--- config.mk ---
export PLATFORM = asap7
export DESIGN_NAME = nds_line_capture_flat
export DESIGN_NICKNAME = d
export VERILOG_FILES = /design/src/rtl/nds_line_capture_if.sv /design/src/rtl/nds_line_capture.sv /design/src/flat_wrapper.sv
export SDC_FILE = /design/constraint.sdc
export NUM_CORES = 1
export LEC_CHECK = 0
export BUFFER_PORTS_ARGS = -buffer_cell BUFx2_ASAP7_75t_R
export CORE_MARGIN = 2
export CORE_UTILIZATION = 40
export CORNER = BC
export DETAILED_ROUTE_END_ITERATION = 8
export SYNTH_ARGS = -nofsm -noshare
export SYNTH_HDL_FRONTEND = slang
export SYNTH_SLANG_ARGS = --single-unit
--- constraint.sdc ---
# times in ps, capacitances in fF
create_clock -name clk -period 250 [get_ports clk]
set_input_delay 25 -clock clk [delete_from_list [all_inputs] [get_ports clk]]
set_output_delay 25 -clock clk [all_outputs]
set_load 1 [all_outputs]
--- src/rtl/nds_line_capture_if.sv ---
// NDS LCD pin bus in, line-buffer write port out. The capture block is the
// master; the LCD source and the line-buffer RAMs sit on the slave side.
`timescale 1ns/1ps
interface nds_line_capture_if;
    logic        nds_pix_clk;
    logic        nds_hsync;
    logic        nds_vsync;
    logic [17:0] nds_data;

    logic        wr_en_a;
    logic        wr_en_b;
    logic [7:0]  wr_addr;
    logic [17:0] wr_data;
    logic        wr_bank;
    logic [7:0]  line_num;
    logic        line_done;
    logic        frame_start;
    logic        short_line;
    logic        in_sync;

    modport master (
        input  nds_pix_clk, nds_hsync, nds_vsync, nds_data,
        output wr_en_a, wr_en_b, wr_addr, wr_data, wr_bank,
               line_num, line_done, frame_start, short_line, in_sync
    );

    modport slave (
        output nds_pix_clk, nds_hsync, nds_vsync, nds_data,
        input  wr_en_a, wr_en_b, wr_addr, wr_data, wr_bank,
               line_num, line_done, frame_start, short_line, in_sync
    );
endinterface

--- src/rtl/nds_line_capture.sv ---
// Oversampled NDS LCD capture: rising-edge data goes to screen A, falling-edge data to screen B.
// Strobes land 1 clk after the synchronised edge is seen; no backpressure, the LCD cannot be stalled.
`timescale 1ns/1ps
module nds_line_capture #(
    parameter int H_PORCH      = 4,
    parameter int ACTIVE_PIX   = 256,
    parameter int ACTIVE_LINES = 192,
    parameter int DATA_TAP     = 1
) (
    input  logic                 clk,
    input  logic                 rst,
    nds_line_capture_if.master   bus
);

    localparam logic [3:0] PORCH_LAST = 4'(H_PORCH - 1);
    localparam logic [8:0] PIX_LAST   = 9'(ACTIVE_PIX - 1);
    localparam logic [7:0] LINE_LAST  = 8'(ACTIVE_LINES - 1);

    typedef enum logic [2:0] {
        WAIT_V,
        WAIT_H,
        PORCH,
        ACTIVE,
        LINE_END
    } state_t;

    state_t state_q, state_d;

    logic [2:0]               pclk_sync_q;
    logic [2:0]               hs_sync_q;
    logic [2:0]               vs_sync_q;
    // Data chain stops at the tap stage; later copies would have no reader.
    logic [DATA_TAP:0][17:0]  data_sync_q;

    logic [3:0]  porch_cnt_q, porch_cnt_d;
    logic [8:0]  pix_cnt_q,   pix_cnt_d;
    logic        a_done_q,    a_done_d;
    logic [7:0]  line_num_q,  line_num_d;
    logic        short_q,     short_d;
    logic        in_sync_q,   in_sync_d;
    logic        wr_en_a_q,   wr_en_a_d;
    logic        wr_en_b_q,   wr_en_b_d;
    logic [7:0]  wr_addr_q,   wr_addr_d;
    logic [17:0] wr_data_q,   wr_data_d;
    logic        line_done_q, line_done_d;
    logic        frame_start_q, frame_start_d;

    logic        pclk_rise, pclk_fall, h_fall, v_fall;
    logic [17:0] tap_dat;

    always_ff @(posedge clk) begin
        if (rst) begin
            pclk_sync_q <= '1;
            hs_sync_q   <= '1;
            vs_sync_q   <= '1;
            data_sync_q <= '1;
        end else begin
            pclk_sync_q    <= {pclk_sync_q[1:0], bus.nds_pix_clk};
            hs_sync_q      <= {hs_sync_q[1:0],   bus.nds_hsync};
            vs_sync_q      <= {vs_sync_q[1:0],   bus.nds_vsync};
            data_sync_q[0] <= bus.nds_data;
            for (int i = 1; i <= DATA_TAP; i++) begin
                data_sync_q[i] <= data_sync_q[i-1];
            end
        end
    end

    assign pclk_rise =  pclk_sync_q[1] & ~pclk_sync_q[2];
    assign pclk_fall = ~pclk_sync_q[1] &  pclk_sync_q[2];
    assign h_fall    = ~hs_sync_q[1]   &  hs_sync_q[2];
    assign v_fall    = ~vs_sync_q[1]   &  vs_sync_q[2];
    assign tap_dat   = data_sync_q[DATA_TAP];

    always_comb begin
        state_d       = state_q;
        porch_cnt_d   = porch_cnt_q;
        pix_cnt_d     = pix_cnt_q;
        a_done_d      = a_done_q;
        line_num_d    = line_num_q;
        short_d       = short_q;
        in_sync_d     = in_sync_q;
        wr_en_a_d     = 1'b0;
        wr_en_b_d     = 1'b0;
        wr_addr_d     = wr_addr_q;
        wr_data_d     = wr_data_q;
        line_done_d   = 1'b0;
        frame_start_d = 1'b0;

        if (v_fall) begin
            // A vsync outside WAIT_V means the previous frame was cut short.
            frame_start_d = 1'b1;
            line_num_d    = '0;
            short_d       = 1'b0;
            if (state_q != WAIT_V) begin
                in_sync_d = 1'b0;
            end
            state_d = WAIT_H;
        end else begin
            case (state_q)
                WAIT_V: begin
                end
                WAIT_H: begin
                    if (h_fall) begin
                        porch_cnt_d = '0;
                        state_d     = PORCH;
                    end
                end
                PORCH, ACTIVE: begin
                    if (h_fall) begin
                        short_d     = 1'b1;
                        porch_cnt_d = '0;
                        if (line_num_q == LINE_LAST) begin
                            line_num_d = '0;
                            in_sync_d  = 1'b0;
                            state_d    = WAIT_V;
                        end else begin
                            line_num_d = line_num_q + 8'd1;
                            state_d    = PORCH;
                        end
                    end else if (state_q == PORCH) begin
                        if (pclk_rise) begin
                            if (porch_cnt_q == PORCH_LAST) begin
                                pix_cnt_d = '0;
                                a_done_d  = 1'b0;
                                state_d   = ACTIVE;
                            end else begin
                                porch_cnt_d = porch_cnt_q + 4'd1;
                            end
                        end
                    end else begin
                        // The fall right after the last porch rise is that porch
                        // pixel's B half; a B write needs its A partner first.
                        if (pclk_rise) begin
                            wr_en_a_d = 1'b1;
                            wr_addr_d = pix_cnt_q[7:0];
                            wr_data_d = tap_dat;
                            a_done_d  = 1'b1;
                        end else if (pclk_fall && a_done_q) begin
                            wr_en_b_d = 1'b1;
                            wr_addr_d = pix_cnt_q[7:0];
                            wr_data_d = tap_dat;
                            a_done_d  = 1'b0;
                            pix_cnt_d = pix_cnt_q + 9'd1;
                            if (pix_cnt_q == PIX_LAST) begin
                                line_done_d = 1'b1;
                                state_d     = LINE_END;
                            end
                        end
                    end
                end
                LINE_END: begin
                    if (line_num_q == LINE_LAST) begin
                        line_num_d = '0;
                        in_sync_d  = 1'b1;
                        state_d    = WAIT_V;
                    end else begin
                        line_num_d = line_num_q + 8'd1;
                        state_d    = WAIT_H;
                    end
                end
                default: state_d = WAIT_V;
            endcase
        end
    end

    always_ff @(posedge clk) begin
        if (rst) begin
            state_q       <= WAIT_V;
            porch_cnt_q   <= '0;
            pix_cnt_q     <= '0;
            a_done_q      <= 1'b0;
            line_num_q    <= '0;
            short_q       <= 1'b0;
            in_sync_q     <= 1'b0;
            wr_en_a_q     <= 1'b0;
            wr_en_b_q     <= 1'b0;
            wr_addr_q     <= '0;
            wr_data_q     <= '0;
            line_done_q   <= 1'b0;
            frame_start_q <= 1'b0;
        end else begin
            state_q       <= state_d;
            porch_cnt_q   <= porch_cnt_d;
            pix_cnt_q     <= pix_cnt_d;
            a_done_q      <= a_done_d;
            line_num_q    <= line_num_d;
            short_q       <= short_d;
            in_sync_q     <= in_sync_d;
            wr_en_a_q     <= wr_en_a_d;
            wr_en_b_q     <= wr_en_b_d;
            wr_addr_q     <= wr_addr_d;
            wr_data_q     <= wr_data_d;
            line_done_q   <= line_done_d;
            frame_start_q <= frame_start_d;
        end
    end

    assign bus.wr_en_a     = wr_en_a_q;
    assign bus.wr_en_b     = wr_en_b_q;
    assign bus.wr_addr     = wr_addr_q;
    assign bus.wr_data     = wr_data_q;
    assign bus.wr_bank     = line_num_q[0];
    assign bus.line_num    = line_num_q;
    assign bus.line_done   = line_done_q;
    assign bus.frame_start = frame_start_q;
    assign bus.short_line  = short_q;
    assign bus.in_sync     = in_sync_q;

endmodule

--- src/flat_wrapper.sv ---
// flat-port wrapper written by rule: the top's interface ports become plain ports
module nds_line_capture_flat 
#(
    parameter int H_PORCH      = 4,
    parameter int ACTIVE_PIX   = 256,
    parameter int ACTIVE_LINES = 192,
    parameter int DATA_TAP     = 1
)
  (clk, rst, bus_nds_pix_clk, bus_nds_hsync, bus_nds_vsync, bus_nds_data, bus_wr_en_a, bus_wr_en_b, bus_wr_addr, bus_wr_data, bus_wr_bank, bus_line_num, bus_line_done, bus_frame_start, bus_short_line, bus_in_sync);
  nds_line_capture_if bus_i ();
  input  logic clk;
  input  logic rst;
  input wire logic [$bits(bus_i.nds_pix_clk)-1:0] bus_nds_pix_clk;
  input wire logic [$bits(bus_i.nds_hsync)-1:0] bus_nds_hsync;
  input wire logic [$bits(bus_i.nds_vsync)-1:0] bus_nds_vsync;
  input wire logic [$bits(bus_i.nds_data)-1:0] bus_nds_data;
  output wire logic [$bits(bus_i.wr_en_a)-1:0] bus_wr_en_a;
  output wire logic [$bits(bus_i.wr_en_b)-1:0] bus_wr_en_b;
  output wire logic [$bits(bus_i.wr_addr)-1:0] bus_wr_addr;
  output wire logic [$bits(bus_i.wr_data)-1:0] bus_wr_data;
  output wire logic [$bits(bus_i.wr_bank)-1:0] bus_wr_bank;
  output wire logic [$bits(bus_i.line_num)-1:0] bus_line_num;
  output wire logic [$bits(bus_i.line_done)-1:0] bus_line_done;
  output wire logic [$bits(bus_i.frame_start)-1:0] bus_frame_start;
  output wire logic [$bits(bus_i.short_line)-1:0] bus_short_line;
  output wire logic [$bits(bus_i.in_sync)-1:0] bus_in_sync;
  assign bus_i.nds_pix_clk = bus_nds_pix_clk;
  assign bus_i.nds_hsync = bus_nds_hsync;
  assign bus_i.nds_vsync = bus_nds_vsync;
  assign bus_i.nds_data = bus_nds_data;
  assign bus_wr_en_a = bus_i.wr_en_a;
  assign bus_wr_en_b = bus_i.wr_en_b;
  assign bus_wr_addr = bus_i.wr_addr;
  assign bus_wr_data = bus_i.wr_data;
  assign bus_wr_bank = bus_i.wr_bank;
  assign bus_line_num = bus_i.line_num;
  assign bus_line_done = bus_i.line_done;
  assign bus_frame_start = bus_i.frame_start;
  assign bus_short_line = bus_i.short_line;
  assign bus_in_sync = bus_i.in_sync;
  nds_line_capture #(.H_PORCH(H_PORCH), .ACTIVE_PIX(ACTIVE_PIX), .ACTIVE_LINES(ACTIVE_LINES), .DATA_TAP(DATA_TAP)) u_core (.clk(clk), .rst(rst), .bus(bus_i));
endmodule
==> results.env, run 1 <==
FINALWEIGHTEDCONGESTION=0.562
PATH_CELLS='INVx6 -> AO211x2 -> AOI211x1 -> BUFx3 -> AO21x1 -> OA211x2'
DETAILED_PLACE.AREA_UM2=67.3
PORT-BUFFER-COUNT=63
CRITICAL-PATH-SLOWEST-CELL='DFFHQNx1'
WORSTREG2REGEND='u_core.bus.wr_data[14]'
TOTAL_ITERATIONS_OF_THE_FIRST_DETAILED_ROUTING_RUN=3
CTS_MAX_LEVEL=3
CTS_ROOT_BUFFER='BUFx4'
GRT_PASS1_VIAS=3829
FINISH.INSTANCE_AREA_UM2=72.9
SETUP_REPAIR_AFTER_GLOBAL_ROUTING_MISSED_ITS_MARGIN='no'
SLEW_HEADROOM=0.758
FLOORPLAN.DIE.HEIGHT_UM=16.4
SYN-MEAN-INSTANCE-AREA_UM2=0.135
TRITONCTS_NUM_SINKS=102
MAX-CAP-VIOLATIONS=0
SETUP_WS_PS=23.8
IR_WORST_VDD_uV=3820
FINAL-MAX-SLEW-VIOLATION-COUNT=0
FINAL-HOLD-VIOLATION-COUNT=0
TIMING.HOLD.WORST.CLASS='input port to register'
GLOBALROUTEOVERFLOWTOTAL=0
NUM_IO_PINS=64
POWER.DENSITY_mW_PER_MM2=14600
SYNTH_ADDER_AREA_SHARE=0
INSERTION_DELAY_PS=50
POST_SYNTH_INSTANCE_AREA_UM2=61.8
START_KIND='register'
DRIVE_ABOVE_1_SHARE=0.407
SYNTH-COMPOUND-AREA-SHARE=0.210
WP_DATA_ARRIVAL_PS=269
DETAILEDPLACE.WORSTSLACK_PS=28.7
FINAL_ROUTED_DRC_VIOLATION_TOTAL=0
ROUTED-VIA-COUNT=4090
NUM_ANTENNA_CELLS=0
DETAILEDPLACEMENTHPWL_UM=774
CTS_POST_SETUP_BUFFERS_INSERTED=0
TRITONCTS.NUM_BUFFERS=9
LAYOUT.CELLS.MOST_COMMON_LIST='BUFx2 (106), DFFHQNx1 (102), INVx1 (78)'
GRT_FIRST_PASS_WIRELENGTH_MM=1.78
SETUP_TNS_PS=0
POST_SYNTH_CELL_TYPES=39
SYNTH.TOP_CELL.AREA_SHARE=0.481
DP_CELLS=593
FINAL_CELL_COUNT_NO_FILL=652
CTS_RESIZED=0
STATIC-LEAKAGE-POWER_nW=46.3
LAYOUT.AREA.SEQ_UM2=29.7
SYNTH_SEQ_AREA_SHARE=0.481
SYN_TO_FINAL_GROWTH_PCT=18.0
DRTANTENNAVIOLNETS=0
VIA_PER_INSTANCE_RATIO=6.27
SYNTHDOMINANTAREACELLTYPE='DFFHQNx1'
MAXIMUM_NUMBER_OF_PINS_ON_ONE_NET_BEFORE_GLOBAL_ROUTE_REPAIR=49
SYNTH_XOR_AREA_FRAC=0.00779
DIE_FOOTPRINT_UM2=270
CORE_AREA_UM2=150
QUANTITY_OF_HOLD_FIXING_BUFFERS_ADDED_AFTER_CTS=43
SYNTHESIZED_NETLIST_NET_COUNT=481
DRT-WIRELENGTH-PER-CELL_UM=1.68
MULTI_INPUT_AREA_UM2=26.1
FP-ROW-COUNT=45
CLOCK.FMAX_MHz=4420
CTS_BUFFER_DEPTH=2
POWER.TOTAL_W=0.00106
DIEWIDTH_UM=16.4
FINALNETCOUNT=580
YS_SEQ_ELEMENTS=102
TIMING.FINAL.CRIT_SHARE=0.905
PATH_CLASS='register to register'
DRT_WL_TOTAL_MM=1.10
NETLIST_INSTANCES=458
LARGEST_FAMILY_OF_LOGIC_CELLS_BY_SYNTHESIZED_AREA='compound AO/OA/AOI/OAI gates'
LAST_ELEMENT_OF_THE_CRITICAL_PATH='u_core.bus.wr_data[14]'
SYNTH_SIMPLE_GATE_AREA_SHARE=0.205
FINAL_COMMON_CELL='BUFx2'
FINALCLOCKSKEW_PS=3.24
DRT_ITER0_DRC=121
WORST_R2R_STARTPOINT='u_core.state_q[2]'
SETUP_VIOLATIONS=0
CRITICAL_PATH_PEAK_FANOUT=26
YOSYSWARNINGCOUNT=1
WORSTPATHREQUIRED_PS=292
POST-ROUTE-MIN-PERIOD_PS=226
FILLERINSTANCES=802
INITIAL_CORE_UTILIZATION=0.411
GRT_USE_TOTAL=0.0507
SYNTH.AREA.TOP_CELLS='DFFHQNx1 (48%), OA211x2 (7.0%), INVx1 (5.5%)'
CTS.REPORTEDPATHS.CLKPINSLEW_PS=23
CP-END-KIND='register'
WORST_PIN_SLEW_PS=77.5
TIMING.REG2REG.SETUP_SLACK_PS=24
WORST_R2R_PATH_DEPTH=6
TRITONCTS='built'
WORST_SETUP_PATH_STARTPOINT='u_core.state_q[2]'
STATUS='finished, final reports clean'
CP_SLOWEST_STAGE_DELAY_PS=69
## cell usage after synthesis
master and number:
AO31x2 3, AO21x1 38, BUFx4f 2, AND2x2 12
AND4x1 4, AOI21x1 3, BUFx3 3, BUFx6f 5
AND3x1 15, OR4x1 8, OA21x2 10, INVx3 1
AO211x2 2, AOI221x1 2, OAI21x1 7, AOI211x1 2
OAI22x1 1, XNOR2x2 3, NAND2x2 1, INVx4 1
OA31x2 1, OR5x1 3, INVx2 1, AO221x1 4
BUFx2 13, INVx6 1, OA211x2 37, INVx1 78
DFFHQNx1 102, AOI22x1 1, AND5x1 5, OR3x1 14
NAND2x1 33, AO33x2 1, OR2x2 26, AND5x2 1
NOR3x1 1, NOR2x1 12, OR3x2 1
## layer usage
layer	routed length (um)	part of all wire	track usage
M7	0	0	0
M5	51	0.047	0.0233
M2	441	0.40	0.110
M3	515	0.47	0.0968
M4	87	0.079	0.0184
M6	0	0	0
## worst max-delay path, delay by kind of cell, from the launching register on
kind                   cells  cell delay, ps
AO/OA/AOI/OAI              4              88
buffers and inverters      2              47
flip-flops                 1              69
## cell type report
| type | instances | share of cell area |
|---|---|---|
| multi-input cells | 251 | 0.358 |
| clock buffers | 11 | 0.0174 |
| flip-flops and latches | 102 | 0.408 |
| repair buffers | 111 | 0.113 |
| inverters | 82 | 0.0514 |
| clock inverters | 5 | 0.0164 |
| well taps | 90 | 0.0360 |
## state kept, by name, summed over array words and instances (netlist names)
register / flops
u_core.bus.wr_en_a: 1
u_core.bus.wr_data: 18
u_core.state_q: 3
u_core.bus.wr_addr: 8
u_core.bus.short_line: 1
u_core.hs_sync_q: 3
u_core.bus.line_done: 1
u_core.bus.wr_en_b: 1
u_core.pclk_sync_q: 3
u_core.bus.line_num: 8
u_core.pix_cnt_q: 9
u_core.vs_sync_q: 3
u_core.tap_dat: 18
u_core.bus.frame_start: 1
u_core.data_sync_q: 18
u_core.porch_cnt_q: 4
u_core.bus.in_sync: 1
u_core.a_done_q: 1
## logic make-up after synthesis
kind of cell / after synthesis
AOI/OAI and AO/OA: 112
and+or+nand+nor: 136
buffers and inverters: 105
xor gates and xnor gates: 3
DFF: 102
## metrics by stage
stage | utilization | hold WS (ps)
after global routing | 0.485 | 5.79
after CTS | 0.485 | 7.58
after detailed placement | 0.448 | 30.6
after floorplan | - | 29.6
final | 0.485 | 9.47
after global placement | 0.448 | 30.5
## how the worst min path moves through the flow
stage	slack, ps	cells past startpoint	to	start
5_1_grt	6	4	u_core.data_sync_q[7]	bus_nds_data[7]
4_1_cts	8	4	u_core.data_sync_q[8]	bus_nds_data[8]
6_report	9	4	u_core.data_sync_q[8]	bus_nds_data[8]
3_5_place_dp	31	1	u_core.tap_dat[4]	u_core.data_sync_q[4]
2_1_floorplan	30	1	u_core.data_sync_q[0]	bus_nds_data[0]
3_3_place_gp	30	1	u_core.vs_sync_q[1]	u_core.vs_sync_q[0]
## power breakdown
group          total [W]  internal, W  switching (W)  leakage [nW]
combinational  0.0000641    0.0000339      0.0000302          29.4
clock           0.000372     0.000143       0.000229          1.47
sequential      0.000627     0.000620     0.00000779          15.5
total            0.00106     0.000797       0.000267          46.3
No activity file was read; power rests on OpenSTA's default activity.
==> inputs of run 2 (changes only) <==
CORE_UTILIZATION = 50   (was 40)
PLACE_DENSITY = 0.72   (was not set)
==> run 2 against run 1 <==
  * Clock skew about the same
  * Fmax grew 2.6%
  * Sequential power about the same
  * Non-clock buffer count down 2
  * Critical path type unchanged
  * Largest cell class unchanged
  * First-iteration DRC count up 22%
  * Worst hold slack worse by 5.4 ps
  * Critical endpoint is now u_core.pix_cnt_q[2]
  * Clock power grew 13%
==> results.env, run 2 (synthesis gave the netlist of run 1 again) <==
WORST_SETUP_PATH_STARTPOINT='u_core.state_q[1]'  # was u_core.state_q[2]
WORST_R2R_PATH_DEPTH=5  # was 6
ROUTED-WL-M4_UM=69  # was 87 um
CRITICAL_PATH_PEAK_FANOUT=13  # was 26
DRT-WIRELENGTH-PER-CELL_UM=1.65  # was 1.68 um
FINALWEIGHTEDCONGESTION=0.570  # was 0.562
CTS.REPORTEDPATHS.CLKPINSLEW_PS=22  # was 23 ps
SETUP_REPAIR_AFTER_GLOBAL_ROUTING_MISSED_ITS_MARGIN='no'  # unchanged
CLOCK.FMAX_MHz=4540  # was 4420 MHz
TRITONCTS_NUM_SINKS=102  # unchanged
FILLERINSTANCES=607  # was 802
INSERTION_DELAY_PS=50  # about the same
FINAL_CELL_COUNT_NO_FILL=639  # was 652
PORT-BUFFER-COUNT=63  # unchanged
SYN_TO_FINAL_GROWTH_PCT=16.9  # was 18.0%
FINAL_COMMON_CELL='BUFx2'  # unchanged
CTS_ROOT_BUFFER='BUFx4'  # unchanged
MULTI_INPUT_AREA_UM2=26.1  # unchanged
CORE_AREA_UM2=119  # was 150 um2
STATIC-LEAKAGE-POWER_nW=46.7  # was 46.3 nW
WORST_R2R_STARTPOINT='u_core.state_q[1]'  # was u_core.state_q[2]
DRTANTENNAVIOLNETS=0  # unchanged
CP-END-KIND='register'  # unchanged
DRIVE_ABOVE_1_SHARE=0.404  # was 0.407
ROUTE.TOP_LAYER_USED='M5'  # unchanged
DP_CELLS=582  # was 593
MAX-CAP-VIOLATIONS=0  # unchanged
TOTAL_ITERATIONS_OF_THE_FIRST_DETAILED_ROUTING_RUN=4  # was 3
CTS_POST_SETUP_BUFFERS_INSERTED=0  # unchanged
START_KIND='register'  # unchanged
FINALCLOCKSKEW_PS=3.27  # was 3.24 ps
GRT_USE_TOTAL=0.0573  # was 0.0507
DRT_ITER0_DRC=148  # was 121
GRT_FIRST_PASS_WIRELENGTH_MM=1.74  # was 1.78 mm
POWER.DENSITY_mW_PER_MM2=15400  # was 14600 mW/mm2
IR_WORST_VDD_uV=6270  # was 3820 uV
INITIAL_CORE_UTILIZATION=0.519  # was 0.411
ROUTED-VIA-COUNT=3970  # was 4090
WORSTPATHREQUIRED_PS=298  # was 292 ps
TIMING.HOLD.WORST.CLASS='input port to register'  # unchanged
FP-ROW-COUNT=40  # was 45
LAST_ELEMENT_OF_THE_CRITICAL_PATH='u_core.pix_cnt_q[2]'  # was u_core.bus.wr_data[14]
DETAILEDPLACE.WORSTSLACK_PS=28.5  # was 28.7 ps
TRITONCTS='built'  # unchanged
TIMING.REG2REG.SETUP_SLACK_PS=30  # was 24 ps
DIEWIDTH_UM=15.1  # was 16.4 um
M3ROUTEDLENGTH_UM=513  # was 515 um
STATUS='finished, final reports clean'  # unchanged
NUM_ANTENNA_CELLS=0  # unchanged
TIMING.HOLD.WS_PS=4.10  # was 9.47 ps
M2_LENGTH_UM=428  # was 441 um
DETAILEDPLACEMENTHPWL_UM=751  # was 774 um
CTS_MAX_LEVEL=3  # unchanged
FINALNETCOUNT=578  # was 580
FLOORPLAN.DIE.HEIGHT_UM=15.1  # was 16.4 um
TRITONCTS.NUM_BUFFERS=9  # unchanged
SETUP_WS_PS=29.6  # was 23.8 ps
FINAL-HOLD-VIOLATION-COUNT=0  # unchanged
VIA_PER_INSTANCE_RATIO=6.21  # was 6.27
LAYOUT.AREA.SEQ_UM2=29.7  # unchanged
WORST_PIN_SLEW_PS=90.1  # was 77.5 ps
MAXIMUM_NUMBER_OF_PINS_ON_ONE_NET_BEFORE_GLOBAL_ROUTE_REPAIR=59  # was 49
NUM_IO_PINS=64  # unchanged
LAYOUT.CELLS.MOST_COMMON_LIST='BUFx2 (106), DFFHQNx1 (102), INVx1 (78)'  # unchanged
GLOBALROUTEOVERFLOWTOTAL=0  # unchanged
SETUP_TNS_PS=0  # unchanged
WP_DATA_ARRIVAL_PS=269  # about the same
SLEW_HEADROOM=0.718  # was 0.758
GRT_PASS1_VIAS=3775  # was 3829
WORSTREG2REGEND='u_core.pix_cnt_q[2]'  # was u_core.bus.wr_data[14]
TIMING.FINAL.CRIT_SHARE=0.882  # was 0.905
DRT_WL_TOTAL_MM=1.05  # was 1.10 mm
POST-ROUTE-MIN-PERIOD_PS=220  # was 226 ps
CTS_BUFFER_DEPTH=2  # unchanged
PATH_CLASS='register to register'  # unchanged
SETUP_VIOLATIONS=0  # unchanged
DIE_FOOTPRINT_UM2=228  # was 270 um2
FINAL-MAX-SLEW-VIOLATION-COUNT=0  # unchanged
FINAL_ROUTED_DRC_VIOLATION_TOTAL=0  # unchanged
run 2: how the worst min path moves through the flow:
stage	slack, ps	from	cells after the start	end
2_1_floorplan	30	bus_nds_data[0]	1	u_core.data_sync_q[0]
3_3_place_gp	30	u_core.data_sync_q[5]	1	u_core.tap_dat[5]
3_5_place_dp	31	u_core.data_sync_q[5]	1	u_core.tap_dat[5]
4_1_cts	3	rst	2	u_core.vs_sync_q[0]
5_1_grt	2	rst	2	u_core.vs_sync_q[0]
6_report	4	rst	2	u_core.vs_sync_q[0]
run 2: final cells by class:
class                   count  area share
well taps                  80      0.0323
multi-input cells         251       0.362
flip-flops and latches    102       0.412
clock buffers              13      0.0275
clock inverters             2     0.00303
inverters                  82      0.0519
repair buffers            109       0.112
run 2: power by group:
part           internal [W]  switching (W)  total (W)  leakage [nW]
Clock              0.000214       0.000207   0.000421          1.91
Combinational     0.0000333      0.0000301  0.0000634          29.3
Sequential         0.000620     0.00000787   0.000628          15.5
run 2: critical path, stage by stage (launching register included):
cell and delay, ps:
DFFHQNx1 64, INVx3 17, OA211x2 36, AND5x1 39
NOR2x1 23, OA211x2 37
run 2: what timing repair did:
action | CTS | global route
resized for setup | 0 | 0
hold endpoints to repair | 21 | 0
hold buffers | 42 | 0
run 2: per-stage QoR:
| stage | instance area, um2 | utilization | power [W] |
|---|---|---|---|
| after detailed placement | 67.0 | 0.563 | 0.000701 |
| final | 72.2 | 0.607 | 0.00111 |
| after floorplan | 61.8 | - | 0.000692 |
| after global routing | 72.2 | 0.607 | 0.00114 |
| after CTS | 72.2 | 0.607 | 0.00112 |
| after global placement | 67.0 | 0.563 | 0.000701 |
run 2: per-layer routing:
layer / global-route usage / vias to the layer above
M1: - / 1721
M2: 0.121 / 2039
M3: 0.115 / 159
M4: 0.0201 / 51
M5: 0.0233 / 0
M6: 0 / 0
M7: 0 / -
==> inputs of run 3 (changes only) <==
CTS_BUF_LIST = BUFx16f_ASAP7_75t_R   (was not set)
==> run 3 against run 2 <==
  * Cell area grew 0.16%
  * Total power grew 21%
  * Register-to-register slack is essentially flat
  * Global-route usage shrank 0.24 points
  * Routed wire length shrank 2.8%
  * Flip-flop and latch count is the same
  * Critical path type unchanged
==> results.env, run 3 (synthesis gave the netlist of run 1 again) <==
LAYOUT.CELLS.MOST_COMMON_LIST='DFFHQNx1 (102), BUFx2 (84), INVx1 (79)'  # was BUFx2 (106), DFFHQNx1 (102), INVx1 (78)
STATIC-LEAKAGE-POWER_nW=47.7  # was 46.7 nW
WORST_PATH_MOST_REPEATED_CELL='OA211x2'  # unchanged
ROUTED-VIA-COUNT=3902  # was 3970
GRT_USE_TOTAL=0.0549  # was 0.0573
TIMING.FINAL.CRIT_SHARE=0.887  # was 0.882
DRIVE_ABOVE_1_SHARE=0.379  # was 0.404
WP_DATA_ARRIVAL_PS=255  # was 269 ps
FINAL-HOLD-VIOLATION-COUNT=0  # unchanged
TRITONCTS_NUM_SINKS=102  # unchanged
GRT_BUSIEST_LAYER='M2'  # unchanged
TOTAL_ITERATIONS_OF_THE_FIRST_DETAILED_ROUTING_RUN=4  # unchanged
CTS_RESIZED=0  # unchanged
DRT_ITER0_DRC=125  # was 148
POST-ROUTE-MIN-PERIOD_PS=222  # was 220 ps
PATH_CELLS='INVx3 -> OA211x2 -> AND5x1 -> NOR2x1 -> OA211x2'  # unchanged
HOLD_PATH_END='u_core.data_sync_q[10]'  # was u_core.vs_sync_q[0]
CTS_ROOT_BUFFER='BUFx16f'  # was BUFx4
FP-ROW-COUNT=40  # unchanged
CRITICAL_PATH_PEAK_FANOUT=13  # unchanged
WORST_R2R_STARTPOINT='u_core.state_q[1]'  # unchanged
MULTI_INPUT_AREA_UM2=26.1  # unchanged
TRITONCTS='built'  # unchanged
NUM_IO_PINS=64  # unchanged
QUANTITY_OF_HOLD_FIXING_BUFFERS_ADDED_AFTER_CTS=18  # was 42
FINAL-MAX-SLEW-VIOLATION-COUNT=0  # unchanged
DRT_WL_TOTAL_MM=1.03  # was 1.05 mm
TIMING.HOLD.WS_PS=12.1  # was 4.10 ps
MIN_FROM='bus_nds_data[10]'  # was rst
WORST-PATH-BUF-INV=1  # unchanged
NUM_ANTENNA_CELLS=0  # unchanged
LAYOUT.AREA.SEQ_UM2=29.7  # unchanged
GROUTE.LAYER.M4.USAGE=0.0187  # was 0.0201
CORE_AREA_UM2=119  # unchanged
GLOBALROUTEM2UTIL=0.118  # was 0.121
FILLERINSTANCES=593  # was 607
POWER.DENSITY_mW_PER_MM2=18600  # was 15400 mW/mm2
CTS_MAX_LEVEL=3  # unchanged
FINAL_COMMON_CELL='DFFHQNx1'  # was BUFx2
CRITICAL_PATH_CELL_COUNT=5  # unchanged
DRTANTENNAVIOLNETS=0  # unchanged
GRT_FIRST_PASS_WIRELENGTH_MM=1.68  # was 1.74 mm
GLOBALROUTEOVERFLOWTOTAL=0  # unchanged
SETUP_TNS_PS=0  # unchanged
WORST_PIN_SLEW_PS=84.1  # was 90.1 ps
SETUP_VIOLATIONS=0  # unchanged
TIMING.HOLD.WORST_PATH_DEPTH=3  # was 2
WORSTPATHREQUIRED_PS=283  # was 298 ps
SETUP_REPAIR_AFTER_GLOBAL_ROUTING_MISSED_ITS_MARGIN='no'  # unchanged
FINALCLOCKSKEW_PS=2.85  # was 3.27 ps
CLOCK.FMAX_MHz=4510  # was 4540 MHz
FINALNETCOUNT=557  # was 578
TIMING.HOLD.WORST.CLASS='input port to register'  # unchanged
CRITICAL-PATH-SLOWEST-CELL='DFFHQNx1'  # unchanged
CTS_BUFFER_DEPTH=2  # unchanged
DIEWIDTH_UM=15.1  # unchanged
MAXIMUM_NUMBER_OF_PINS_ON_ONE_NET_BEFORE_GLOBAL_ROUTE_REPAIR=59  # unchanged
PORT-BUFFER-COUNT=63  # unchanged
CP-END-KIND='register'  # unchanged
CTS_POST_SETUP_BUFFERS_INSERTED=0  # unchanged
GLOBAL_ROUTE.USAGE.M3=0.106  # was 0.115
DETAILEDPLACEMENTHPWL_UM=751  # unchanged
STATUS='finished, final reports clean'  # unchanged
TRITONCTS.NUM_BUFFERS=9  # unchanged
CTS.REPORTEDPATHS.CLKPINSLEW_PS=11  # was 22 ps
FINAL_ROUTED_DRC_VIOLATION_TOTAL=0  # unchanged
INSERTION_DELAY_PS=38  # was 50 ps
GRT_PASS1_VIAS=3655  # was 3775
INITIAL_CORE_UTILIZATION=0.519  # unchanged
START_KIND='register'  # unchanged
TIMING.REG2REG.SETUP_SLACK_PS=28  # was 30 ps
DIE_FOOTPRINT_UM2=228  # unchanged
FINALWEIGHTEDCONGESTION=0.570  # unchanged
CP_TOP_FAMILY='compound AO/OA/AOI/OAI gates'  # unchanged
SYN_TO_FINAL_GROWTH_PCT=17.1  # was 16.9%
CP_SLOWEST_STAGE_DELAY_PS=60  # was 64 ps
IR_WORST_VDD_uV=9170  # was 6270 uV
MAX-CAP-VIOLATIONS=0  # unchanged
FLOORPLAN.DIE.HEIGHT_UM=15.1  # unchanged
PATH_CLASS='register to register'  # unchanged
SLEW_HEADROOM=0.737  # was 0.718
WORST_R2R_PATH_DEPTH=5  # unchanged
VIA_PER_INSTANCE_RATIO=6.31  # was 6.21
DRT-WIRELENGTH-PER-CELL_UM=1.66  # was 1.65 um
WORSTREG2REGEND='u_core.pix_cnt_q[2]'  # unchanged
==> run 3: cell count changes in the layout (fill, tap and decap cells not counted) <==
cell and delta:
BUFx16f +11, BUFx2 -22, BUFx24 -2, BUFx4 -9, BUFx4f -1, INVx1 +1, INVx2 +1
==> run 3: routing by layer <==
layer / vias up / wire length, um
M7: - / 0
M5: 0 / 43
M4: 50 / 70
M3: 175 / 489
M1: 1679 / -
M6: 0 / 0
M2: 1998 / 422
==> run 3: worst min-delay path, cell delays in order <==
cell   delay (ps)
BUFx2          10
BUFx2          12
OR2x2          15
==> run 3: cell type report <==
cell class              instances  area share
well taps                      80      0.0323
inverters                      82      0.0518
flip-flops and latches        102       0.411
clock inverters                 4     0.00443
clock buffers                  11      0.0488
multi-input cells             251       0.361
repair buffers                 88      0.0903
==> run 3: worst max path at each step <==
| stage | startpoint | endpoint |
|---|---|---|
| after floorplan | u_core.pclk_sync_q[1] | u_core.bus.wr_addr[6] |
| after CTS | u_core.state_q[1] | u_core.pix_cnt_q[2] |
| after global routing | u_core.state_q[1] | u_core.pix_cnt_q[2] |
| after global placement | u_core.state_q[1] | u_core.pix_cnt_q[2] |
| final | u_core.state_q[1] | u_core.pix_cnt_q[2] |
| after detailed placement | u_core.state_q[1] | u_core.pix_cnt_q[2] |
==> run 3: power breakdown <==
group          internal, W  switching [W]  leakage, nW
sequential        0.000627     0.00000779         15.5
combinational    0.0000278      0.0000281         28.4
clock             0.000408       0.000247         3.82
total              0.00106       0.000283         47.7
==> run 3: metrics by stage <==
stage          total power, W  instance area (um2)  setup WS, ps  std cells  utilization
4_1_cts               0.00135                 72.1          30.0        615        0.606
3_5_place_dp         0.000701                 67.0          28.5        582        0.563
2_1_floorplan        0.000692                 61.8          43.4        458            -
5_1_grt               0.00137                 72.3          22.5        618        0.608
3_3_place_gp         0.000701                 67.0          33.5        582        0.563
6_report              0.00135                 72.3          28.2        618        0.608
